The PDK used here is IHP SG13G2 with a modified .lib file: the timing, capacitance and power values were changed, while the .lef, .gds and wire RC files are unchanged. All results below are for the modified .lib, and differ from what the original PDK gives.

**src/rtl/mem_access_unit_pkg.sv**
```systemverilog
// Shared widths and access-size encodings for the memory access unit.
//   FULLW    : CPU/RAM data and address width
//   BYTEW    : width of one byte lane
//   MAU_BYTE : req_byte value selecting a byte access
//   MAU_WORD : req_byte value selecting a word access
package mem_access_unit_pkg;

  localparam int unsigned FULLW = 32;
  localparam int unsigned BYTEW = 8;

  localparam logic MAU_BYTE = 1'b1;
  localparam logic MAU_WORD = 1'b0;

endpackage

```
**src/rtl/mem_access_unit_if.sv**
```systemverilog
// Bus bundle between CPU, memory access unit and block RAM.
//   req_*  : CPU request handshake and payload
//   resp_* : response handshake and payload back to the CPU
//   ram_*  : RAM d/ad/we/en port and its q return
// Modports: slave = the access unit, master = the CPU/RAM environment.
interface mem_access_unit_if;
  import mem_access_unit_pkg::*;

  logic             req_valid;
  logic             req_ready;
  logic             req_we;
  logic             req_byte;
  logic             req_signed;
  logic [FULLW-1:0] req_addr;
  logic [FULLW-1:0] req_wdata;

  logic             resp_valid;
  logic             resp_ready;
  logic [FULLW-1:0] resp_rdata;
  logic             resp_err;

  logic             ram_en;
  logic             ram_we;
  logic [FULLW-1:0] ram_ad;
  logic [FULLW-1:0] ram_d;
  logic [FULLW-1:0] ram_q;

  modport slave (
    input  req_valid, req_we, req_byte, req_signed, req_addr, req_wdata,
    output req_ready,
    output resp_valid, resp_rdata, resp_err,
    input  resp_ready,
    output ram_en, ram_we, ram_ad, ram_d,
    input  ram_q
  );

  modport master (
    output req_valid, req_we, req_byte, req_signed, req_addr, req_wdata,
    input  req_ready,
    input  resp_valid, resp_rdata, resp_err,
    output resp_ready,
    input  ram_en, ram_we, ram_ad, ram_d,
    output ram_q
  );

endinterface

```
**src/rtl/mem_access_unit_byte_lane.sv**
```systemverilog
// Byte-lane helper for a big-endian RAM: the addressed byte sits in the MSB lane.
//   word_i   : word read from RAM
//   byte_i   : byte to be stored
//   signed_i : sign-extend (1) or zero-extend (0) the extracted byte
//   ext_o    : extracted MSB-lane byte, extended to a full word
//   merged_o : word_i with its MSB lane replaced by byte_i
module mem_byte_lane
  import mem_access_unit_pkg::*;
(
  input  logic [FULLW-1:0] word_i,
  input  logic [BYTEW-1:0] byte_i,
  input  logic             signed_i,
  output logic [FULLW-1:0] ext_o,
  output logic [FULLW-1:0] merged_o
);

  logic [BYTEW-1:0] lane;
  logic             fill;

  assign lane     = word_i[FULLW-1 -: BYTEW];
  assign fill     = signed_i & lane[BYTEW-1];
  assign ext_o    = {{(FULLW-BYTEW){fill}}, lane};
  assign merged_o = {byte_i, word_i[FULLW-BYTEW-1:0]};

endmodule

```
**src/rtl/mem_access_unit.sv**
```systemverilog
// Load/store front end for a word-wide, byte-addressed block RAM.
// Accepts one request at a time, performs read-modify-write for byte stores
// and returns load data / completion through a response handshake.
//   clk, rst_n : clock, asynchronous active-low reset
//   bus        : request, response and RAM port bundle (slave modport)
module mem_access_unit
  import mem_access_unit_pkg::*;
#(
  parameter int unsigned ADDR_WIDTH = 8
) (
  input  logic               clk,
  input  logic               rst_n,
  mem_access_unit_if.slave   bus
);

  // Highest legal address: every access touches four bytes.
  localparam logic [FULLW-1:0] MAX_ADDR = FULLW'((64'd1 << ADDR_WIDTH) - 64'd4);

  typedef enum logic [2:0] {
    ST_IDLE    = 3'd0,
    ST_ACCESS  = 3'd1,
    ST_CAPTURE = 3'd2,
    ST_MERGE   = 3'd3,
    ST_RESP    = 3'd4
  } state_e;

  state_e           state_q, state_d;
  logic             we_q, we_d;
  logic             byte_q, byte_d;
  logic             signed_q, signed_d;
  logic [FULLW-1:0] addr_q, addr_d;
  logic [FULLW-1:0] wdata_q, wdata_d;
  logic [FULLW-1:0] rdata_q, rdata_d;
  logic             err_q, err_d;

  logic [FULLW-1:0] lane_ext;
  logic [FULLW-1:0] lane_merged;

  mem_byte_lane u_lane (
    .word_i   (bus.ram_q),
    .byte_i   (wdata_q[BYTEW-1:0]),
    .signed_i (signed_q),
    .ext_o    (lane_ext),
    .merged_o (lane_merged)
  );

  // State and request/response registers.
  always_ff @(posedge clk or negedge rst_n) begin
    if (!rst_n) begin
      state_q  <= ST_IDLE;
      we_q     <= 1'b0;
      byte_q   <= MAU_WORD;
      signed_q <= 1'b0;
      addr_q   <= '0;
      wdata_q  <= '0;
      rdata_q  <= '0;
      err_q    <= 1'b0;
    end else begin
      state_q  <= state_d;
      we_q     <= we_d;
      byte_q   <= byte_d;
      signed_q <= signed_d;
      addr_q   <= addr_d;
      wdata_q  <= wdata_d;
      rdata_q  <= rdata_d;
      err_q    <= err_d;
    end
  end

  // Next-state and state-decoded handshake/RAM outputs.
  always_comb begin
    state_d        = state_q;
    we_d           = we_q;
    byte_d         = byte_q;
    signed_d       = signed_q;
    addr_d         = addr_q;
    wdata_d        = wdata_q;
    rdata_d        = rdata_q;
    err_d          = err_q;
    bus.req_ready  = 1'b0;
    bus.resp_valid = 1'b0;
    bus.ram_en     = 1'b0;
    bus.ram_we     = 1'b0;
    bus.ram_ad     = '0;
    bus.ram_d      = '0;

    unique case (state_q)
      ST_IDLE: begin
        bus.req_ready = 1'b1;
        if (bus.req_valid) begin
          we_d     = bus.req_we;
          byte_d   = bus.req_byte;
          signed_d = bus.req_signed;
          addr_d   = bus.req_addr;
          wdata_d  = bus.req_wdata;
          rdata_d  = '0;
          if (bus.req_addr > MAX_ADDR) begin
            err_d   = 1'b1;
            state_d = ST_RESP;
          end else begin
            err_d   = 1'b0;
            state_d = ST_ACCESS;
          end
        end
      end

      ST_ACCESS: begin
        bus.ram_en = 1'b1;
        bus.ram_ad = addr_q;
        if (we_q && (byte_q == MAU_WORD)) begin
          bus.ram_we = 1'b1;
          bus.ram_d  = wdata_q;
          state_d    = ST_RESP;
        end else if (we_q) begin
          state_d = ST_MERGE;
        end else begin
          state_d = ST_CAPTURE;
        end
      end

      // RAM data from the ACCESS read is valid this cycle.
      ST_CAPTURE: begin
        rdata_d = (byte_q == MAU_BYTE) ? lane_ext : bus.ram_q;
        state_d = ST_RESP;
      end

      ST_MERGE: begin
        bus.ram_en = 1'b1;
        bus.ram_we = 1'b1;
        bus.ram_ad = addr_q;
        bus.ram_d  = lane_merged;
        state_d    = ST_RESP;
      end

      ST_RESP: begin
        bus.resp_valid = 1'b1;
        if (bus.resp_ready) begin
          rdata_d = '0;
          err_d   = 1'b0;
          state_d = ST_IDLE;
        end
      end

      default: state_d = ST_IDLE;
    endcase
  end

  assign bus.resp_rdata = rdata_q;
  assign bus.resp_err   = err_q;

endmodule
```
**src/flat_wrapper.sv**
```systemverilog
// flat-port wrapper written by rule: the top's interface ports become plain ports
module mem_access_unit_flat import mem_access_unit_pkg::*;
#(
  parameter int unsigned ADDR_WIDTH = 8
)
  (clk, rst_n, bus_req_valid, bus_req_we, bus_req_byte, bus_req_signed, bus_req_addr, bus_req_wdata, bus_req_ready, bus_resp_valid, bus_resp_rdata, bus_resp_err, bus_resp_ready, bus_ram_en, bus_ram_we, bus_ram_ad, bus_ram_d, bus_ram_q);
  mem_access_unit_if bus_i ();
  input  logic clk;
  input  logic rst_n;
  input wire logic [$bits(bus_i.req_valid)-1:0] bus_req_valid;
  input wire logic [$bits(bus_i.req_we)-1:0] bus_req_we;
  input wire logic [$bits(bus_i.req_byte)-1:0] bus_req_byte;
  input wire logic [$bits(bus_i.req_signed)-1:0] bus_req_signed;
  input wire logic [$bits(bus_i.req_addr)-1:0] bus_req_addr;
  input wire logic [$bits(bus_i.req_wdata)-1:0] bus_req_wdata;
  output wire logic [$bits(bus_i.req_ready)-1:0] bus_req_ready;
  output wire logic [$bits(bus_i.resp_valid)-1:0] bus_resp_valid;
  output wire logic [$bits(bus_i.resp_rdata)-1:0] bus_resp_rdata;
  output wire logic [$bits(bus_i.resp_err)-1:0] bus_resp_err;
  input wire logic [$bits(bus_i.resp_ready)-1:0] bus_resp_ready;
  output wire logic [$bits(bus_i.ram_en)-1:0] bus_ram_en;
  output wire logic [$bits(bus_i.ram_we)-1:0] bus_ram_we;
  output wire logic [$bits(bus_i.ram_ad)-1:0] bus_ram_ad;
  output wire logic [$bits(bus_i.ram_d)-1:0] bus_ram_d;
  input wire logic [$bits(bus_i.ram_q)-1:0] bus_ram_q;
  assign bus_i.req_valid = bus_req_valid;
  assign bus_i.req_we = bus_req_we;
  assign bus_i.req_byte = bus_req_byte;
  assign bus_i.req_signed = bus_req_signed;
  assign bus_i.req_addr = bus_req_addr;
  assign bus_i.req_wdata = bus_req_wdata;
  assign bus_req_ready = bus_i.req_ready;
  assign bus_resp_valid = bus_i.resp_valid;
  assign bus_resp_rdata = bus_i.resp_rdata;
  assign bus_resp_err = bus_i.resp_err;
  assign bus_i.resp_ready = bus_resp_ready;
  assign bus_ram_en = bus_i.ram_en;
  assign bus_ram_we = bus_i.ram_we;
  assign bus_ram_ad = bus_i.ram_ad;
  assign bus_ram_d = bus_i.ram_d;
  assign bus_i.ram_q = bus_ram_q;
  mem_access_unit #(.ADDR_WIDTH(ADDR_WIDTH)) u_core (.clk(clk), .rst_n(rst_n), .bus(bus_i));
endmodule
```
**config.mk**
```make
export PLATFORM = ihp-sg13g2
export DESIGN_NAME = mem_access_unit_flat
export DESIGN_NICKNAME = d
export VERILOG_FILES = /design/src/rtl/mem_access_unit_pkg.sv /design/src/rtl/mem_access_unit_if.sv /design/src/rtl/mem_access_unit_byte_lane.sv /design/src/rtl/mem_access_unit.sv /design/src/flat_wrapper.sv
export SDC_FILE = /design/constraint.sdc
export NUM_CORES = 1
export LEC_CHECK = 0
export BUFFER_PORTS_ARGS = -buffer_cell sg13g2_buf_2
export CORE_AREA = 20 20 164 167
export DETAILED_ROUTE_END_ITERATION = 6
export DIE_AREA = 0 0 184 187
export LIB_FILES = /design/modified/sg13g2_stdcell_typ_1p20V_25C.lib
export PLACE_DENSITY = 0.77
export SLEW_MARGIN = 20
export SYNTH_ARGS = -nofsm -noshare
export SYNTH_HDL_FRONTEND = slang
export SYNTH_SLANG_ARGS = --single-unit
```
**constraint.sdc**
```tcl
create_clock -name clk -period 1.6 [get_ports clk]
set_input_delay 0.32 -clock clk [delete_from_list [all_inputs] [get_ports clk]]
set_output_delay 0.32 -clock clk [all_outputs]
set_load 0.02 [all_outputs]
```
**ihp-sg13g2_excerpts/config.mk**
```make
# From ihp-sg13g2/config.mk (excerpt)
# The design's config.mk overrides what is set with ?=.
export DONT_USE_CELLS += \
sg13g2_lgcp_1 \
sg13g2_sighold \
sg13g2_slgcp_1 \
sg13g2_dfrbp_2
export IO_PLACER_V ?= Metal2
export IO_PLACER_H ?= Metal3
export MIN_ROUTING_LAYER    ?= Metal2
export MAX_ROUTING_LAYER    ?= Metal5
```
**ihp-sg13g2_excerpts/tech.lef**
```lef
# From ihp-sg13g2/lef/sg13g2_tech.lef (excerpt)
LAYER Metal2
  TYPE ROUTING ;
  DIRECTION VERTICAL ;
  PITCH 0.48 ;
  WIDTH 0.20 ;
END Metal2
LAYER Metal3
  TYPE ROUTING ;
  DIRECTION HORIZONTAL ;
  PITCH 0.42 ;
  WIDTH 0.20 ;
END Metal3
LAYER Metal4
  TYPE ROUTING ;
  DIRECTION VERTICAL ;
  PITCH 0.48 ;
  WIDTH 0.20 ;
END Metal4
LAYER Metal5
  TYPE ROUTING ;
  DIRECTION HORIZONTAL ;
  PITCH 0.42 ;
  WIDTH 0.20 ;
END Metal5
# From ihp-sg13g2/lef/sg13g2_stdcell.lef (excerpt)
SITE CoreSite
  CLASS CORE ;
  SIZE 0.48 BY 3.78 ;
END CoreSite
```
**ihp-sg13g2_excerpts/setRC.tcl**
```tcl
# From ihp-sg13g2/setRC.tcl (excerpt)
# kohm/um and pF/um, for estimates until the routed wires are extracted.
set_layer_rc -layer Metal2 -resistance 2.53519E-03 -capacitance 1.69121E-04
set_layer_rc -layer Metal3 -resistance 1.54329E-03 -capacitance 1.82832E-04
set_layer_rc -layer Metal4 -resistance 6.31424E-04 -capacitance 1.66454E-04
set_layer_rc -layer Metal5 -resistance 6.84051E-04 -capacitance 8.57431E-05
set_wire_rc -signal -resistance 2.07259E-03 -capacitance 1.73072E-04
set_wire_rc -clock -resistance 2.48603E-03 -capacitance 1.44812E-04
```
**ihp-sg13g2_excerpts/modified/cells.lib**
```liberty
/* Modified .lib (not the original IHP SG13G2 values) */
/* Excerpt of the modified library that the flow read. It holds, for a selection of cell families,
   the type with the most total area after synthesis of the first run. It also covers part of the
   worst setup path after synthesis of the first run. Delay tables are given for some arcs of that
   path, cut to the rows and columns near its slews and loads. Of an arc's conditions, only those
   that set its delay on the path are kept. The other tables are samples, cut to their first index
   points. Everything else is left out. */
/* /design/modified/sg13g2_stdcell_typ_1p20V_25C.lib (modified) */
library (sg13g2_stdcell_typ_1p20V_25C) {
  delay_model : table_lookup;
  capacitive_load_unit (1,pf);
  leakage_power_unit : "1pW";
  time_unit : "1ns";
  voltage_unit : "1V";
  nom_voltage : 1.2;
  power_lut_template (POWER_7x7ds1) {
    variable_1 : input_transition_time;
    variable_2 : total_output_net_capacitance;
  }
  lu_table_template (TIMING_DELAY_7x7ds1) {
    variable_1 : input_net_transition;
    variable_2 : total_output_net_capacitance;
  }
  power_lut_template (passive_POWER_7x1ds1) {
    variable_1 : input_transition_time;
  }
  cell (sg13g2_a21o_1) {
    area : 12.7008;
    cell_leakage_power : 172.543;
    pin (X) {
      direction : "output";
      function : "((A1*A2)+B1)";
      max_capacitance : 0.3;
      internal_power () {
        related_pin : "B1";
        rise_power (POWER_7x7ds1) {
          index_1 ("0.0186, 0.0966");
          index_2 ("0.001, 0.0234");
          values ( \
            "0.00546567, 0.00582959", \
            "0.00515431, 0.00546317" \
          );
        }
      }
    }
    pin (A1) {
      direction : "input";
      capacitance : 0.00250017;
      rise_capacitance : 0.00249318;
      fall_capacitance : 0.00250717;
    }
    pin (A2) {
      direction : "input";
      capacitance : 0.00258275;
      rise_capacitance : 0.00262328;
      fall_capacitance : 0.00254222;
    }
    pin (B1) {
      direction : "input";
      capacitance : 0.0024211;
      rise_capacitance : 0.00248028;
      fall_capacitance : 0.00236193;
    }
  }
  cell (sg13g2_a22oi_1) {
    area : 10.8486;
    pin (Y) {
      direction : "output";
      function : "!((A1*A2)+(B1*B2))";
      max_capacitance : 0.3;
      timing () {
        related_pin : "B1";
        timing_sense : negative_unate;
        timing_type : combinational;
        when : "(A1 * !A2)";
        cell_fall (TIMING_DELAY_7x7ds1) {
          index_1 ("0.0186, 0.0966");
          index_2 ("0.001, 0.0234, 0.039");
          values ( \
            "0.0640419, 0.216012, 0.3202", \
            "0.10607, 0.276733, 0.382136" \
          );
        }
      }
    }
    pin (A1) {
      direction : "input";
      capacitance : 0.00285532;
      rise_capacitance : 0.00283412;
      fall_capacitance : 0.00287652;
    }
    pin (A2) {
      direction : "input";
      capacitance : 0.00284803;
      rise_capacitance : 0.0028953;
      fall_capacitance : 0.00280078;
    }
    pin (B1) {
      direction : "input";
      capacitance : 0.00279484;
      rise_capacitance : 0.00292105;
      fall_capacitance : 0.00266864;
    }
    pin (B2) {
      direction : "input";
      capacitance : 0.00277416;
      rise_capacitance : 0.00283249;
      fall_capacitance : 0.00271584;
    }
  }
  cell (sg13g2_and2_1) {
    area : 9.072;
    cell_leakage_power : 191.278;
    pin (X) {
      direction : "output";
      function : "(A*B)";
      max_capacitance : 0.3;
      timing () {
        related_pin : "A";
        timing_sense : positive_unate;
        timing_type : combinational;
        cell_rise (TIMING_DELAY_7x7ds1) {
          index_1 ("0.0186, 0.0966, 0.174");
          index_2 ("0.001, 0.0234, 0.039");
          values ( \
            "0.0603307, 0.122925, 0.162694", \
            "0.0896234, 0.153103, 0.192804", \
            "0.108846, 0.173077, 0.212984" \
          );
        }
      }
    }
    pin (A) {
      direction : "input";
      capacitance : 0.00277139;
      rise_capacitance : 0.00277336;
      fall_capacitance : 0.00276941;
    }
    pin (B) {
      direction : "input";
      capacitance : 0.00276437;
      rise_capacitance : 0.00282256;
      fall_capacitance : 0.00270619;
    }
  }
  cell (sg13g2_buf_16) {
    area : 45.36;
    cell_leakage_power : 1274.56;
    pin (X) {
      direction : "output";
      function : "A";
      max_capacitance : 4.8;
    }
    pin (A) {
      direction : "input";
      capacitance : 0.0211419;
      rise_capacitance : 0.0214964;
      fall_capacitance : 0.0207874;
    }
  }
  cell (sg13g2_buf_4) {
    area : 14.5152;
    pin (X) {
      direction : "output";
      function : "A";
      max_capacitance : 1.2;
      timing () {
        related_pin : "A";
        timing_sense : positive_unate;
        timing_type : combinational;
        cell_rise (TIMING_DELAY_7x7ds1) {
          index_1 ("0.0186, 0.0966, 0.174");
          index_2 ("0.001, 0.0936, 0.156");
          values ( \
            "0.120467, 0.249002, 0.32384", \
            "0.191355, 0.321902, 0.39635", \
            "0.241517, 0.376268, 0.450429" \
          );
        }
      }
    }
    pin (A) {
      direction : "input";
      capacitance : 0.00459067;
      rise_capacitance : 0.00478541;
      fall_capacitance : 0.00439594;
    }
  }
  cell (sg13g2_dfrbpq_1) {
    area : 48.9888;
    cell_leakage_power : 546.252;
    pin (Q) {
      direction : "output";
      function : "IQ";
      max_capacitance : 0.3;
      timing () {
        related_pin : "CLK";
        timing_sense : non_unate;
        timing_type : rising_edge;
        cell_fall (TIMING_DELAY_7x7ds1) {
          index_1 ("0.0186, 0.0966, 0.174");
          index_2 ("0.0234, 0.039, 0.0648");
          values ( \
            "0.232121, 0.270541, 0.333953", \
            "0.274007, 0.312579, 0.375958", \
            "0.302039, 0.340569, 0.403928" \
          );
        }
      }
    }
    pin (CLK) {
      direction : "input";
      capacitance : 0.00365598;
      rise_capacitance : 0.00391954;
      fall_capacitance : 0.00334848;
      internal_power () {
        rise_power (passive_POWER_7x1ds1) {
          index_1 ("0.0186, 0.0966");
          values ( \
            "0.00773276, 0.00746235" \
          );
        }
      }
    }
    pin (D) {
      direction : "input";
      capacitance : 0.0018739;
      rise_capacitance : 0.00186058;
      fall_capacitance : 0.00188723;
    }
    pin (RESET_B) {
      direction : "input";
      capacitance : 0.00671439;
      rise_capacitance : 0.0067275;
      fall_capacitance : 0.00670346;
    }
    ff (IQ,IQN) {
      clear : "RESET_B'";
      clocked_on : "CLK";
      next_state : "D";
    }
  }
  cell (sg13g2_inv_1) {
    area : 5.4432;
    cell_leakage_power : 61.7431;
    pin (Y) {
      direction : "output";
      function : "!(A)";
      max_capacitance : 0.3;
      timing () {
        related_pin : "A";
        timing_sense : negative_unate;
        timing_type : combinational;
        cell_rise (TIMING_DELAY_7x7ds1) {
          index_1 ("0.0186, 0.0966");
          index_2 ("0.001, 0.0234");
          values ( \
            "0.0269398, 0.111215", \
            "0.0521818, 0.166866" \
          );
        }
      }
    }
    pin (A) {
      direction : "input";
      capacitance : 0.00352696;
      rise_capacitance : 0.00359062;
      fall_capacitance : 0.00346332;
    }
  }
  cell (sg13g2_mux2_1) {
    area : 18.144;
    cell_leakage_power : 216.778;
    pin (X) {
      direction : "output";
      function : "(!S*A0)+(S*A1)";
      max_capacitance : 0.3;
      timing () {
        related_pin : "A0";
        timing_sense : positive_unate;
        timing_type : combinational;
        cell_rise (TIMING_DELAY_7x7ds1) {
          index_1 ("0.0186, 0.0966");
          index_2 ("0.001, 0.0234, 0.039");
          values ( \
            "0.0940926, 0.1782, 0.231068", \
            "0.136389, 0.220893, 0.273875" \
          );
        }
      }
      internal_power () {
        related_pin : "S";
        rise_power (POWER_7x7ds1) {
          index_1 ("0.0186, 0.0966, 0.174");
          index_2 ("0.001, 0.0234");
          values ( \
            "0.0102568, 0.0106868", \
            "0.0101535, 0.0105618", \
            "0.0101183, 0.0104465" \
          );
        }
      }
    }
    pin (A0) {
      direction : "input";
      capacitance : 0.00297519;
      rise_capacitance : 0.00302062;
      fall_capacitance : 0.00292975;
    }
    pin (A1) {
      direction : "input";
      capacitance : 0.00308653;
      rise_capacitance : 0.00313178;
      fall_capacitance : 0.00304128;
    }
    pin (S) {
      direction : "input";
      capacitance : 0.00540383;
      rise_capacitance : 0.00545335;
      fall_capacitance : 0.00535431;
    }
  }
  cell (sg13g2_nand2_1) {
    area : 7.2576;
    cell_leakage_power : 82.8705;
    pin (Y) {
      direction : "output";
      function : "!(A*B)";
      max_capacitance : 0.3;
    }
    pin (A) {
      direction : "input";
      capacitance : 0.00291479;
      rise_capacitance : 0.00295692;
      fall_capacitance : 0.00287266;
    }
    pin (B) {
      direction : "input";
      capacitance : 0.0030079;
      rise_capacitance : 0.00312699;
      fall_capacitance : 0.0028888;
    }
  }
  cell (sg13g2_nand2b_2) {
    area : 14.5152;
    pin (Y) {
      direction : "output";
      function : "!(!A_N*B)";
      max_capacitance : 0.6;
      timing () {
        related_pin : "A_N";
        timing_sense : positive_unate;
        timing_type : combinational;
        cell_fall (TIMING_DELAY_7x7ds1) {
          index_1 ("0.0186, 0.0966, 0.174");
          index_2 ("0.001, 0.0468, 0.078");
          values ( \
            "0.138952, 0.310584, 0.420707", \
            "0.201939, 0.373941, 0.484206", \
            "0.245089, 0.419209, 0.529513" \
          );
        }
      }
    }
    pin (A_N) {
      direction : "input";
      capacitance : 0.00222168;
      rise_capacitance : 0.00225441;
      fall_capacitance : 0.00218895;
    }
    pin (B) {
      direction : "input";
      capacitance : 0.00567182;
      rise_capacitance : 0.00576546;
      fall_capacitance : 0.00557817;
    }
  }
  cell (sg13g2_nor2_1) {
    area : 7.2576;
    cell_leakage_power : 146.775;
    pin (Y) {
      direction : "output";
      function : "!(A+B)";
      max_capacitance : 0.3;
    }
    pin (A) {
      direction : "input";
      capacitance : 0.00322312;
      rise_capacitance : 0.00319291;
      fall_capacitance : 0.00325333;
    }
    pin (B) {
      direction : "input";
      capacitance : 0.0030942;
      rise_capacitance : 0.00317234;
      fall_capacitance : 0.00301606;
    }
  }
  cell (sg13g2_nor4_2) {
    area : 21.7728;
    pin (Y) {
      direction : "output";
      function : "!(A+B+C+D)";
      max_capacitance : 0.6;
      timing () {
        related_pin : "D";
        timing_sense : negative_unate;
        timing_type : combinational;
        cell_rise (TIMING_DELAY_7x7ds1) {
          index_1 ("0.0966, 0.174, 0.3294");
          index_2 ("0.001, 0.0468");
          values ( \
            "0.0839411, 0.354565", \
            "0.101278, 0.381051", \
            "0.125527, 0.436878" \
          );
        }
      }
    }
    pin (A) {
      direction : "input";
      capacitance : 0.00610441;
      rise_capacitance : 0.00603389;
      fall_capacitance : 0.00617492;
    }
    pin (B) {
      direction : "input";
      capacitance : 0.00606019;
      rise_capacitance : 0.0060418;
      fall_capacitance : 0.00607857;
    }
    pin (C) {
      direction : "input";
      capacitance : 0.00601238;
      rise_capacitance : 0.00604216;
      fall_capacitance : 0.00598261;
    }
    pin (D) {
      direction : "input";
      capacitance : 0.00586601;
      rise_capacitance : 0.0060618;
      fall_capacitance : 0.00567022;
    }
  }
  cell (sg13g2_o21ai_1) {
    area : 9.072;
    cell_leakage_power : 136.771;
    pin (Y) {
      direction : "output";
      function : "!((A1+A2)*B1)";
      max_capacitance : 0.3;
      timing () {
        related_pin : "A1";
        timing_sense : negative_unate;
        timing_type : combinational;
        cell_rise (TIMING_DELAY_7x7ds1) {
          index_1 ("0.0186, 0.0966, 0.174");
          index_2 ("0.001, 0.0234");
          values ( \
            "0.0882308, 0.295188", \
            "0.12586, 0.337962", \
            "0.150327, 0.37457" \
          );
        }
      }
    }
    pin (A1) {
      direction : "input";
      capacitance : 0.00364127;
      rise_capacitance : 0.00374131;
      fall_capacitance : 0.00354123;
    }
    pin (A2) {
      direction : "input";
      capacitance : 0.00360785;
      rise_capacitance : 0.00380974;
      fall_capacitance : 0.00340595;
    }
    pin (B1) {
      direction : "input";
      capacitance : 0.0034664;
      rise_capacitance : 0.00356359;
      fall_capacitance : 0.00336921;
    }
  }
  cell (sg13g2_or2_2) {
    area : 10.8864;
    cell_leakage_power : 159.713;
    pin (X) {
      direction : "output";
      function : "(A+B)";
      max_capacitance : 0.6;
      timing () {
        related_pin : "A";
        timing_sense : positive_unate;
        timing_type : combinational;
        cell_rise (TIMING_DELAY_7x7ds1) {
          index_1 ("0.0186, 0.0966, 0.174");
          index_2 ("0.001, 0.0468");
          values ( \
            "0.0852191, 0.176879", \
            "0.138396, 0.23104", \
            "0.174723, 0.270109" \
          );
        }
      }
    }
    pin (A) {
      direction : "input";
      capacitance : 0.00230872;
      rise_capacitance : 0.00229771;
      fall_capacitance : 0.00231975;
    }
    pin (B) {
      direction : "input";
      capacitance : 0.00214661;
      rise_capacitance : 0.00219587;
      fall_capacitance : 0.00209735;
    }
  }
}
```
Results with the modified .lib:
# Cells and area after synthesis of the first run, for the excerpt's cell types
[synth_cell_usage] cell_type="dfrbpq_1" count=103 total_area_um2=5045.8
[synth_cell_usage] cell_type="mux2_1" count=67 total_area_um2=1215.6
[synth_cell_usage] cell_type="a21o_1" count=34 total_area_um2=431.8
[synth_cell_usage] cell_type="and2_1" count=40 total_area_um2=362.9
[synth_cell_usage] cell_type="a22oi_1" count=33 total_area_um2=358.0
[synth_cell_usage] cell_type="buf_16" count=6 total_area_um2=272.2
[synth_cell_usage] cell_type="inv_1" count=37 total_area_um2=201.4
[synth_cell_usage] cell_type="nand2_1" count=27 total_area_um2=196.0
[synth_cell_usage] cell_type="buf_4" count=9 total_area_um2=130.6
[synth_cell_usage] cell_type="nor2_1" count=12 total_area_um2=87.1
[synth_cell_usage] cell_type="o21ai_1" count=5 total_area_um2=45.4
[synth_cell_usage] cell_type="nand2b_2" count=2 total_area_um2=29.0
[synth_cell_usage] cell_type="nor4_2" count=1 total_area_um2=21.8
[synth_cell_usage] cell_type="or2_2" count=1 total_area_um2=10.9
[synth_cell_usage] cell_type="other types (16)" count=73 total_area_um2=762.0
[synth_cell_usage] cell_type="all cells" count=450 total_area_um2=9170.5

# Worst setup path after synthesis of the first run, arc by arc
# Ideal clock, no wire load.
[synth_path_start] path_kind="reg2out" launch_clock_arrival_ns=0.0000
[synth_arcs] cell_type="dfrbpq_1" arc="CLK -> Q" edges="rise -> fall" input_transition_ns=0.0000 fanout=7 output_load_pF=0.0240 cell_delay_ns=0.2236 t_out_ns=0.2236
[synth_arcs] cell_type="nand2b_2" arc="A_N -> Y" edges="fall -> fall" input_transition_ns=0.0893 fanout=4 output_load_pF=0.0186 cell_delay_ns=0.2623 t_out_ns=0.4858
[synth_arcs] cell_type="nor4_2" arc="D -> Y" edges="fall -> rise" input_transition_ns=0.1326 fanout=1 output_load_pF=0.0108 cell_delay_ns=0.1508 t_out_ns=0.6366
[synth_arcs] cell_type="buf_8" arc="A -> X" edges="rise -> rise" input_transition_ns=0.1573 fanout=6 output_load_pF=0.0231 cell_delay_ns=0.2073 t_out_ns=0.8439
[synth_arcs] cell_type="buf_4" arc="A -> X" edges="rise -> rise" input_transition_ns=0.0536 fanout=10 output_load_pF=0.0292 cell_delay_ns=0.1917 t_out_ns=1.0357
[synth_arcs] cell_type="a22oi_1" arc="B1 -> Y" edges="rise -> fall" input_transition_ns=0.0800 fanout=1 output_load_pF=0.0035 cell_delay_ns=0.1155 t_out_ns=1.1511
[synth_arcs] cell_type="inv_1" arc="A -> Y" edges="fall -> rise" input_transition_ns=0.0850 fanout=1 output_load_pF=0.0200 cell_delay_ns=0.1419 t_out_ns=1.2930
[synth_capture] arrival_time_ns=1.2930 required_time_ns=1.2800 setup_slack_ns=-0.0130

Results with the modified .lib:
==> results of run 1 <==
==> logic make-up (layout without fill, tap and decap cells) <==
kind of cell | after synthesis | in the layout | synth area share, %
buffers and inverters | 72 | 435 | 9.30
DFF | 103 | 103 | 55.0
and+or+nand+nor | 104 | 104 | 10.1
AOI/OAI and AO/OA | 104 | 104 | 12.3
muxes | 67 | 67 | 13.3
==> synth_stat cells, types with 5 or more instances <==
| cell | number | area, um2 |
|---|---|---|
| mux2_1 | 67 | 1220 |
| nor2_1 | 12 | 87.1 |
| buf_4 | 9 | 131 |
| o21ai_1 | 5 | 45.4 |
| buf_16 | 6 | 272 |
| buf_1 | 10 | 72.6 |
| nand2_1 | 27 | 196 |
| buf_8 | 6 | 142 |
| a21oi_1 | 32 | 290 |
| a22oi_1 | 33 | 358 |
| inv_1 | 37 | 201 |
| nor4_1 | 7 | 76.2 |
| dfrbpq_1 | 103 | 5050 |
| a21o_1 | 34 | 432 |
| and2_1 | 40 | 363 |
==> cell type report <==
type	instances	area, um2
Inverter	38	263
Sequential cell	103	5050
Clock buffer	17	749
Timing Repair Buffer	371	5690
Multi-Input combinational cell	275	3330
Fill cell	778	5480
Clock inverter	9	49.0
==> state kept, by name, indices dropped and copies added (netlist names) <==
name / count
u_core.addr_q: 32
u_core.bus.resp_rdata: 32
u_core.wdata_q: 32
u_core.state_q: 3
u_core.bus.resp_err: 1
u_core.byte_q: 1
u_core.signed_q: 1
u_core.we_q: 1
==> per-layer routing <==
layer | routed length (um) | GRT usage, % | share of wire (%) | vias up
Metal5 | 0 | 0 | 0 | -
Metal4 | 1240 | 0.793 | 4.2 | 0
Metal3 | 12400 | 16.6 | 43 | 169
Metal2 | 15400 | 28.9 | 53 | 2319
Metal1 | - | - | - | 2355
==> power breakdown <==
group | total [mW] | switching [mW] | internal (mW)
clock network | 2.21 | 0.925 | 1.28
registers | 2.91 | 0.179 | 2.73
logic | 1.02 | 0.423 | 0.596
total | 6.14 | 1.53 | 4.61
==> per-stage QoR <==
stage / instances / setup WS (ns) / area, um2 / power, mW
after floorplan: 450 / 0.00368 / 9220 / 3.37
after CTS: 805 / -0.868 / 14700 / 6.01
after detailed placement: 704 / -0.226 / 11400 / 3.68
final: 813 / -0.834 / 15100 / 6.14
after global placement: 704 / -0.131 / 11400 / 3.65
after global routing: 813 / -0.961 / 15100 / 6.35
==> worst min-delay path: stages <==
cell and delay, ns:
buf_2 0.12, o21ai_1 0.08, nor2_1 0.04, a21o_1 0.12
==> how the worst max path moves through the flow <==
stage,from,end,slack [ns],depth (start not counted)
2_1_floorplan,u_core.state_q[2],bus_ram_d[10],0.004,6
3_3_place_gp,u_core.state_q[2],bus_ram_d[17],-0.13,7
3_5_place_dp,u_core.state_q[2],bus_ram_d[16],-0.23,7
4_1_cts,u_core.state_q[2],bus_ram_d[20],-0.87,7
5_1_grt,u_core.state_q[2],bus_ram_d[30],-0.96,7
6_report,u_core.state_q[2],bus_ram_d[30],-0.83,7
==> what timing repair did <==
action                                  4_1_cts  5_1_grt
hold buffers                                 67        0
setup buffers                                 9       11
pin swaps                                    32        9
endpoints found under the setup margin      157      166
endpoints found under the hold margin        67        0
gates resized for setup                     105       41
==> flow_summary_export.csv, run 1 <==
group,metric,value,unit
floorplanning,fp.dieArea,0.0344,mm2
placement,portBuffers,203,
layout,syn_to_final_growth,65.0,%
status,status,"complete, but fails checks",
floorplanning,start_util,44.5,%
clock_tree,clk_pin_slew_worst_paths,0.07,ns
power_and_ir_drop,irDropWorstVdd,5.20,mV
layout,n_antenna_cell,0,
sta,setup_slack,-0.834,ns
power_and_ir_drop,p_leak,657,nW
global_routing,grt_pass1_vias,5054,
detailed_routing,drtAntennaViolNets,0,
clock_tree,clkLatencyLatePin,0.61,ns
yosys,ys_seq_elements,103,
detailed_routing,drt_iter0_drc,307,
sta,setup_viol,168,
yosys,ys.flop_type,"dfrbpq_1",
yosys,ys_types,30,
clock_tree,numCtsBuffers,17,
worst_hold_path,whs_path_depth,4,
global_routing,grt_max_degree,17,
detailed_routing,wl_per_cell,35.8,um
worst_setup_path,worstSetupPathType,"reg -> out",
sta,drv_fanout,1,
layout,final_core_util,73.4,%
clock_tree,cts_max_level,4,
worst_hold_path,hp-start,"bus_ram_q[31]",
worst_setup_path,arrival,2.11,ns
worst_hold_path,min_to,"u_core.bus.resp_rdata[31]",
worst_setup_path,rrSetupSlack,-0.41,ns
yosys,syn_inst,450,
global_routing,antenna_found_initial,0,
floorplanning,die_w,184,um
yosys,syn_area,0.00917,mm2
run,drv_cap,0,
floorplanning,die_h,187,um
detailed_routing,dr.pass1.iters,5,
global_routing,grt_pass1_wl,41600,um
global_routing,track_usage,11.2,%
sta,slew_viol_final,0,
placement,dpl.hpwl,19200,um
clock_tree,cts_sinks,103,
worst_setup_path,path_cells,"nand2b_2 > nor4_2 > buf_8 > buf_8 > a22oi_1 > inv_2 > buf_8",
worst_setup_path,cp_max_fo,7,
detailed_routing,wl,29100,um
worst_setup_path,reg2reg_from,"u_core.state_q[2]",
layout,fin_nets,909,
global_routing,grt-ovfl-total,0,
clock_tree,clockRootBuffer,"buf_8",
status,violations,"max-fanout violations, negative setup slack",
floorplanning,rows,38,
yosys,syn_avg_cell_area,20.4,um2
sta,worstMarginPinSlew,0.433,ns
worst_setup_path,worst_ep_required_time,1.28,ns
floorplanning,nWellTaps,0,
worst_setup_path,cp_num_buf_inv,4,
yosys,yosysWarnings,1,
sta,hold_violations,0,
worst_setup_path,timing.reg2reg.worst_path_depth,9,
sta,fin_skew,0.00402,ns
yosys,yosysSeqAreaShare,55.0,%
worst_setup_path,slowest_delay,0.27,ns
placement,gp_congestion,0.615,
worst_setup_path,setup.worst_path.start_class,"flip-flop",
sta,period_share,152,%
clock_tree,cts_tree,"done",
layout,layout_common_cells,"155 x buf_2, 101 x dfrbpq_1, 87 x buf_8",
detailed_routing,vias,4843,
clock_tree,clockBufferDepth,2,
layout,drive_above_1_share,41.2,%
power_and_ir_drop,p_per_area,406,mW/mm2
layout,layout_commonest_cell,"buf_2",
worst_setup_path,endpoint_kind,"output pin",
worst_setup_path,critical-path-top-delay-family,"buffers and inverters",
floorplanning,pin_count,204,
yosys,syn_nets,553,
worst_setup_path,r2r-end,"u_core.addr_q[16]",
sta,post-route-min-period,2.43,ns
sta,whs,0.115,ns
sta,fmax,0.411,GHz
sta,rsz0062_at_grt,"true",
sta,setup_tns,-70.81,ns
worst_setup_path,slowest_stage,"buf_8",
worst_setup_path,cp_common_cell,"buf_8",
detailed_routing,route.detailed.drc,0,
sta,max-slew-margin-rel,82.7,%
detailed_routing,via_per_inst,5.96,
worst_hold_path,holdCritPathClass,"in -> reg",
floorplanning,coreArea,0.0206,mm2
(Power assumes the default switching activity.)
==> run 2, diff against run 1 <==
--- a/config.mk
+++ b/config.mk
@@ -6,11 +6,11 @@
 export NUM_CORES = 1
 export LEC_CHECK = 0
 export BUFFER_PORTS_ARGS = -buffer_cell sg13g2_buf_2
-export CORE_AREA = 20 20 164 167
+export CORE_AREA = 20 20 156 159
 export DETAILED_ROUTE_END_ITERATION = 6
-export DIE_AREA = 0 0 184 187
+export DIE_AREA = 0 0 176 179
 export LIB_FILES = /design/modified/sg13g2_stdcell_typ_1p20V_25C.lib
-export PLACE_DENSITY = 0.77
+export PLACE_DENSITY = 0.85
 export SLEW_MARGIN = 20
 export SYNTH_ARGS = -nofsm -noshare
 export SYNTH_HDL_FRONTEND = slang
Results with the modified .lib:
==> run 2 against run 1 <==
  * The flow still finishes with violations (max-fanout violations, negative setup slack)
  * Maximum frequency fell by 4.1%
  * Worst hold slack got worse by 0.046 ns
  * Die area fell by 8.4%
  * Clock skew rose by 0.0011 ns
  * Cell count fell by 0.25%
  * Via count rose by 3.3%
  * Non-clock buffer count fell by 2
  * Setup slack got worse by 0.10 ns
  * Global-route usage rose by 1.1 points
  * Highest routed layer is now Metal5
==> flow_summary_export.csv, run 2 (synthesis gave the netlist of run 1 again) <==
group,metric,value,unit
power_and_ir_drop,power_frac_seq,55.9,%
floorplanning,die_h,179,um
floorplanning,start_util,49.6,%
layout,n_antenna_cell,0,
clock_tree,clkLatencyLatePin,0.69,ns
power_and_ir_drop,switching_share,25.4,%
sta,setup_slack,-0.938,ns
global_routing,grt-ovfl-total,0,
detailed_routing,drtAntennaViolNets,0,
status,violations,"max-fanout violations, negative setup slack",
worst_hold_path,holdCritPathClass,"in -> reg",
clock_tree,cts_sinks,103,
placement,dpl.hpwl,19000,um
worst_setup_path,cp-startpoint,"u_core.state_q[2]",
sta,setup_viol,138,
clock_tree,cts_max_level,4,
worst_setup_path,arrival,2.22,ns
detailed_routing,drt_iter0_drc,317,
global_routing,grt_pass1_vias,5116,
sta,period_share,159,%
detailed_routing,wl_metal3,12600,um
power_and_ir_drop,p_clk_share,27.0,%
floorplanning,pin_count,204,
global_routing,grt_max_degree,17,
worst_setup_path,timing.reg2reg.worst_path_depth,7,
detailed_routing,via_per_inst,6.17,
sta,fin_skew,0.00513,ns
power_and_ir_drop,p_sw,1.32,mW
layout,final_core_util,78.4,%
layout,regArea,0.00505,mm2
layout,multi_input_area,0.00332,mm2
power_and_ir_drop,comb_power_share,17.1,%
detailed_routing,wl_per_cell,36.1,um
sta,post-route-min-period,2.54,ns
floorplanning,fp.dieArea,0.0315,mm2
floorplanning,nWellTaps,0,
worst_setup_path,reg2reg_from,"u_core.state_q[2]",
layout,layout_commonest_cell,"buf_2",
worst_setup_path,cp_max_fo,8,
floorplanning,die_w,176,um
layout,syn_to_final_growth,57.9,%
layout,layout.cells.non_filler,811,
layout,fillers,615,
sta,hold_violations,0,
placement,portBuffers,203,
detailed_routing,drt-metal2-wl,15100,um
clock_tree,cts_tree,"done",
sta,setup_tns,-58.37,ns
detailed_routing,metal4_length,1540,um
detailed_routing,wl,29300,um
placement,gp_congestion,0.625,
run,drv_cap,0,
sta,slew_viol_final,0,
detailed_routing,vias,5002,
worst_setup_path,worstSetupPathType,"reg -> out",
sta,drv_fanout,1,
worst_setup_path,path_cells,"nand2b_2 > nor4_2 > buf_8 > buf_8 > a22oi_1 > inv_2 > buf_8",
detailed_routing,route.detailed.drc,0,
sta,worstMarginPinSlew,0.494,ns
worst_setup_path,worst_ep_required_time,1.28,ns
clock_tree,numCtsBuffers,17,
layout,fin_nets,907,
power_and_ir_drop,irDropWorstVdd,18.8,mV
worst_setup_path,slowest_delay,0.28,ns
status,status,"complete, but fails checks",
clock_tree,clockBufferDepth,2,
power_and_ir_drop,power,5.20,mW
power_and_ir_drop,p_per_area,359,mW/mm2
worst_setup_path,endpoint_kind,"output pin",
worst_hold_path,whs_path_depth,5,
layout,layout_common_cells,"151 x buf_2, 103 x dfrbpq_1, 101 x buf_8",
worst_hold_path,hp-start,"bus_ram_q[24]",
sta,max-slew-margin-rel,80.3,%
floorplanning,coreArea,0.0185,mm2
worst_setup_path,slowest_stage,"buf_8",
worst_setup_path,setup.worst_path.start_class,"flip-flop",
global_routing,antenna_found_initial,1,
sta,fmax,0.394,GHz
global_routing,track_usage,12.2,%
sta,rsz0062_at_grt,"true",
power_and_ir_drop,internal-power,3.88,mW
placement,place_inst,706,
clock_tree,clk_pin_slew_worst_paths,0.08,ns
detailed_routing,dr.pass1.iters,5,
global_routing,grt_pass1_wl,41500,um
worst_setup_path,cp_common_cell,"buf_8",
layout,drive_above_1_share,41.3,%
power_and_ir_drop,p_leak,520,nW
floorplanning,rows,36,
clock_tree,clockRootBuffer,"buf_4",
-- run 2: cell count changes in the layout (fill, tap and decap cells not counted), sizes merged --
cell,change
dlygate4sd3,+1
buf,-3
-- run 2: area by class of cell --
class / instances / area share, %
clock buffer: 17 / 2.71
clock inverter: 9 / 0.338
inverter: 38 / 1.82
multi-input combinational: 275 / 22.9
sequential: 103 / 34.8
timing repair buffer: 369 / 37.4
-- run 2: what timing repair did --
action | 4_1_cts | 5_1_grt
hold buffers | 68 | 0
gates resized for setup | 82 | 38
pin swaps | 29 | 10
endpoints found under the hold margin | 68 | 0
cloned | 0 | 0
endpoints found under the setup margin | 147 | 160
setup buffers | 8 | 7
-- run 2: layer usage --
metal	part of all wire (%)	global-route usage, %	up-vias
Metal5	0.048	0	-
Metal4	5.3	0.692	2
Metal3	43	18.3	208
Metal2	51	31.7	2433
Metal1	-	-	2359
-- run 2: power by group through the flow --
stage	Sequential, mW	Combinational (mW)	Clock, mW
final	2.91	0.889	1.41
after global routing	2.93	0.947	1.52
after CTS	2.88	0.843	1.43
after detailed placement	2.93	0.737	0
after global placement	2.92	0.710	0
after floorplan	2.88	0.499	0
-- run 2: path summary, 6_finish.rpt --
path / slack, ns / endpoint
setup / recovery: -0.94 / bus_ram_d[22]
hold / removal: 0.07 / u_core.bus.resp_rdata[0]
setup reg to reg: -0.22 / u_core.bus.resp_rdata[11]
hold reg to reg: 0.38 / u_core.wdata_q[16]
max in group asynchronous: 0.84 / u_core.addr_q[21]
min in group asynchronous: 0.11 / u_core.wdata_q[26]
-- run 2: critical path: cells and delay by family (launching register included) --
kind                   cells  cell delay [ns]
AOI/OAI and AO/OA          1             0.17
buffers and inverters      4             0.70
and+or+nand+nor            2             0.43
DFF                        1             0.22
-- run 2: per-stage QoR --
step                      area, um2  worst slack [ns]  hold slack, ns
final                         14500            -0.938          0.0691
after floorplan                9220           0.00368           0.348
after CTS                     14200            -0.954          0.0391
after global routing          14500             -1.10          0.0372
after global placement        11400            -0.172           0.356
after detailed placement      11400            -0.229           0.360
==> run 3, diff against run 2 <==
--- a/config.mk
+++ b/config.mk
@@ -6,11 +6,11 @@
 export NUM_CORES = 1
 export LEC_CHECK = 0
 export BUFFER_PORTS_ARGS = -buffer_cell sg13g2_buf_2
-export CORE_AREA = 20 20 156 159
+export CORE_AREA = 20 20 171 144
 export DETAILED_ROUTE_END_ITERATION = 6
-export DIE_AREA = 0 0 176 179
+export DIE_AREA = 0 0 191 164
 export LIB_FILES = /design/modified/sg13g2_stdcell_typ_1p20V_25C.lib
-export PLACE_DENSITY = 0.85
+export PLACE_DENSITY = 0.86
 export SLEW_MARGIN = 20
 export SYNTH_ARGS = -nofsm -noshare
 export SYNTH_HDL_FRONTEND = slang
Results with the modified .lib:
==> run 3 against run 2 <==
  * The run still ends with max-fanout violations, negative setup slack unresolved
  * Design area down 3.8%
  * Cell count down 2.7%
  * Worst hold slack worse by 0.052 ns
  * Global-route usage down 0.63 points
  * Critical path depth unchanged
  * Wire length down 6.1%
  * Clock-buffer cell count unchanged
  * Flip-flop and latch count unchanged
  * Core utilization down 1.9 points
  * Maximum frequency up 7.0%
  * Setup slack better by 0.17 ns
==> flow_summary_export.csv, run 3 (synthesis gave the netlist of run 1 again) <==
group,metric,value,unit
status,status,"complete, but fails checks",
status,violations,"max-fanout violations, negative setup slack",
detailed_routing,wl,27500,um
floorplanning,pin_count,204,
detailed_routing,drt-metal2-wl,15300,um
sta,max-slew-margin-rel,80.9,%
floorplanning,coreArea,0.0182,mm2
placement,dpl.hpwl,20000,um
detailed_routing,metal4_length,1680,um
floorplanning,die_h,164,um
floorplanning,fp.dieArea,0.0313,mm2
detailed_routing,highest_layer,"Metal4",
detailed_routing,wl_per_cell,34.8,um
sta,worstMarginPinSlew,0.479,ns
placement,place_area,0.0113,mm2
power_and_ir_drop,p_per_area,429,mW/mm2
detailed_routing,route.detailed.drc,0,
worst_setup_path,setup.worst_path.start_class,"flip-flop",
detailed_routing,via_per_inst,6.13,
sta,setup_viol,146,
sta,hold_violations,0,
global_routing,grt-ovfl-total,0,
detailed_routing,drt_iter0_drc,273,
run,drv_cap,0,
clock_tree,clockRootBuffer,"buf_8",
clock_tree,clk_pin_slew_worst_paths,0.07,ns
worst_setup_path,worstSetupPathType,"reg -> out",
global_routing,grt_max_degree,17,
global_routing,track_usage,11.6,%
detailed_routing,wl_metal3,10500,um
placement,portBuffers,203,
power_and_ir_drop,irDropWorstVdd,5.99,mV
clock_tree,cts_max_level,4,
power_and_ir_drop,p_leak,517,nW
worst_setup_path,arrival,2.05,ns
placement,place_inst,697,
sta,slew_viol_final,0,
sta,post-route-min-period,2.37,ns
detailed_routing,drtAntennaViolNets,0,
layout,syn_to_final_growth,51.9,%
layout,layout_common_cells,"181 x buf_2, 102 x dfrbpq_1, 67 x mux2_1",
clock_tree,clkLatencyLatePin,0.60,ns
layout,layout_commonest_cell,"buf_2",
worst_setup_path,cp_max_fo,8,
detailed_routing,dr.pass1.iters,4,
worst_hold_path,holdCritPathClass,"in -> reg",
clock_tree,clockBufferDepth,2,
worst_setup_path,worst_ep_required_time,1.28,ns
sta,drv_fanout,1,
floorplanning,nWellTaps,0,
detailed_routing,vias,4836,
sta,setup_tns,-51.05,ns
sta,fin_skew,0.00434,ns
layout,drive_above_1_share,39.5,%
global_routing,grt_pass1_vias,4992,
layout,fin_nets,885,
layout,postLayoutCellArea,0.0139,mm2
layout,layout.cells.non_filler,789,
layout,fillers,664,
floorplanning,die_w,191,um
placement,gp_congestion,0.595,
floorplanning,start_util,50.3,%
clock_tree,cts_tree,"done",
global_routing,antenna_found_initial,0,
worst_setup_path,endpoint_kind,"output pin",
layout,n_antenna_cell,0,
sta,rsz0062_at_grt,"true",
global_routing,grt_pass1_wl,40000,um
clock_tree,numCtsBuffers,17,
floorplanning,rows,32,
sta,fmax,0.422,GHz
clock_tree,cts_sinks,103,
sta,setup_slack,-0.772,ns
layout,final_core_util,76.4,%
sta,period_share,148,%
-- run 3: worst max-delay path, stage by stage (launching register included) --
cell	delay [ns]
dfrbpq_1	0.21
nand2b_2	0.22
nor4_2	0.15
buf_8	0.25
buf_16	0.17
a22oi_1	0.15
inv_2	0.11
buf_8	0.17
-- run 3: final cells by class --
cell class	instances	area, um2	share of cell area, %
sequential	103	5050	36.2
timing repair buffer	347	4550	32.7
multi-input combinational	275	3270	23.5
clock buffer	17	749	5.38
inverter	38	261	1.88
clock inverter	9	49.0	0.352
-- run 3: power by group --
| group | internal, mW | switching (mW) |
|---|---|---|
| registers | 2.73 | 0.181 |
| clock network | 1.28 | 0.922 |
| logic | 0.477 | 0.384 |
| total | 4.49 | 1.49 |
-- run 3: final timing paths --
path / startpoint / slack (ns) / depth (start not counted) / endpoint
min in group asynchronous: rst_n / 0.23 / 2 / u_core.wdata_q[30]
hold / removal: bus_req_addr[27] / 0.02 / 2 / u_core.addr_q[27]
hold reg to reg: u_core.addr_q[0] / 0.38 / 1 / u_core.addr_q[0]
setup / recovery: u_core.state_q[2] / -0.77 / 7 / bus_ram_d[18]
max in group asynchronous: rst_n / 0.43 / 4 / u_core.bus.resp_rdata[14]
setup reg to reg: u_core.state_q[2] / -0.26 / 7 / u_core.bus.resp_rdata[27]
-- run 3: timing repair --
action / in CTS / in global routing
pin swaps: 19 / 10
hold endpoints to repair: 58 / 1
endpoints found under the setup margin: 141 / 162
setup buffers: 5 / 3
gates resized for setup: 62 / 11
hold buffers: 58 / 1
-- run 3: routing by layer --
layer	up-vias	global-route usage, %
Metal3	215	15.6
Metal1	2310	-
Metal4	0	1.03
Metal2	2311	32.0
Metal5	-	0
-- run 3: through the flow --
step / hold slack, ns / setup slack, ns / power [mW]
after detailed placement: 0.361 / -0.381 / 3.68
after global routing: 0.00495 / -0.880 / 6.16
final: 0.0172 / -0.772 / 5.98
after global placement: 0.357 / -0.0810 / 3.65
after floorplan: 0.348 / 0.00368 / 3.37
after CTS: 0.000494 / -0.773 / 5.93
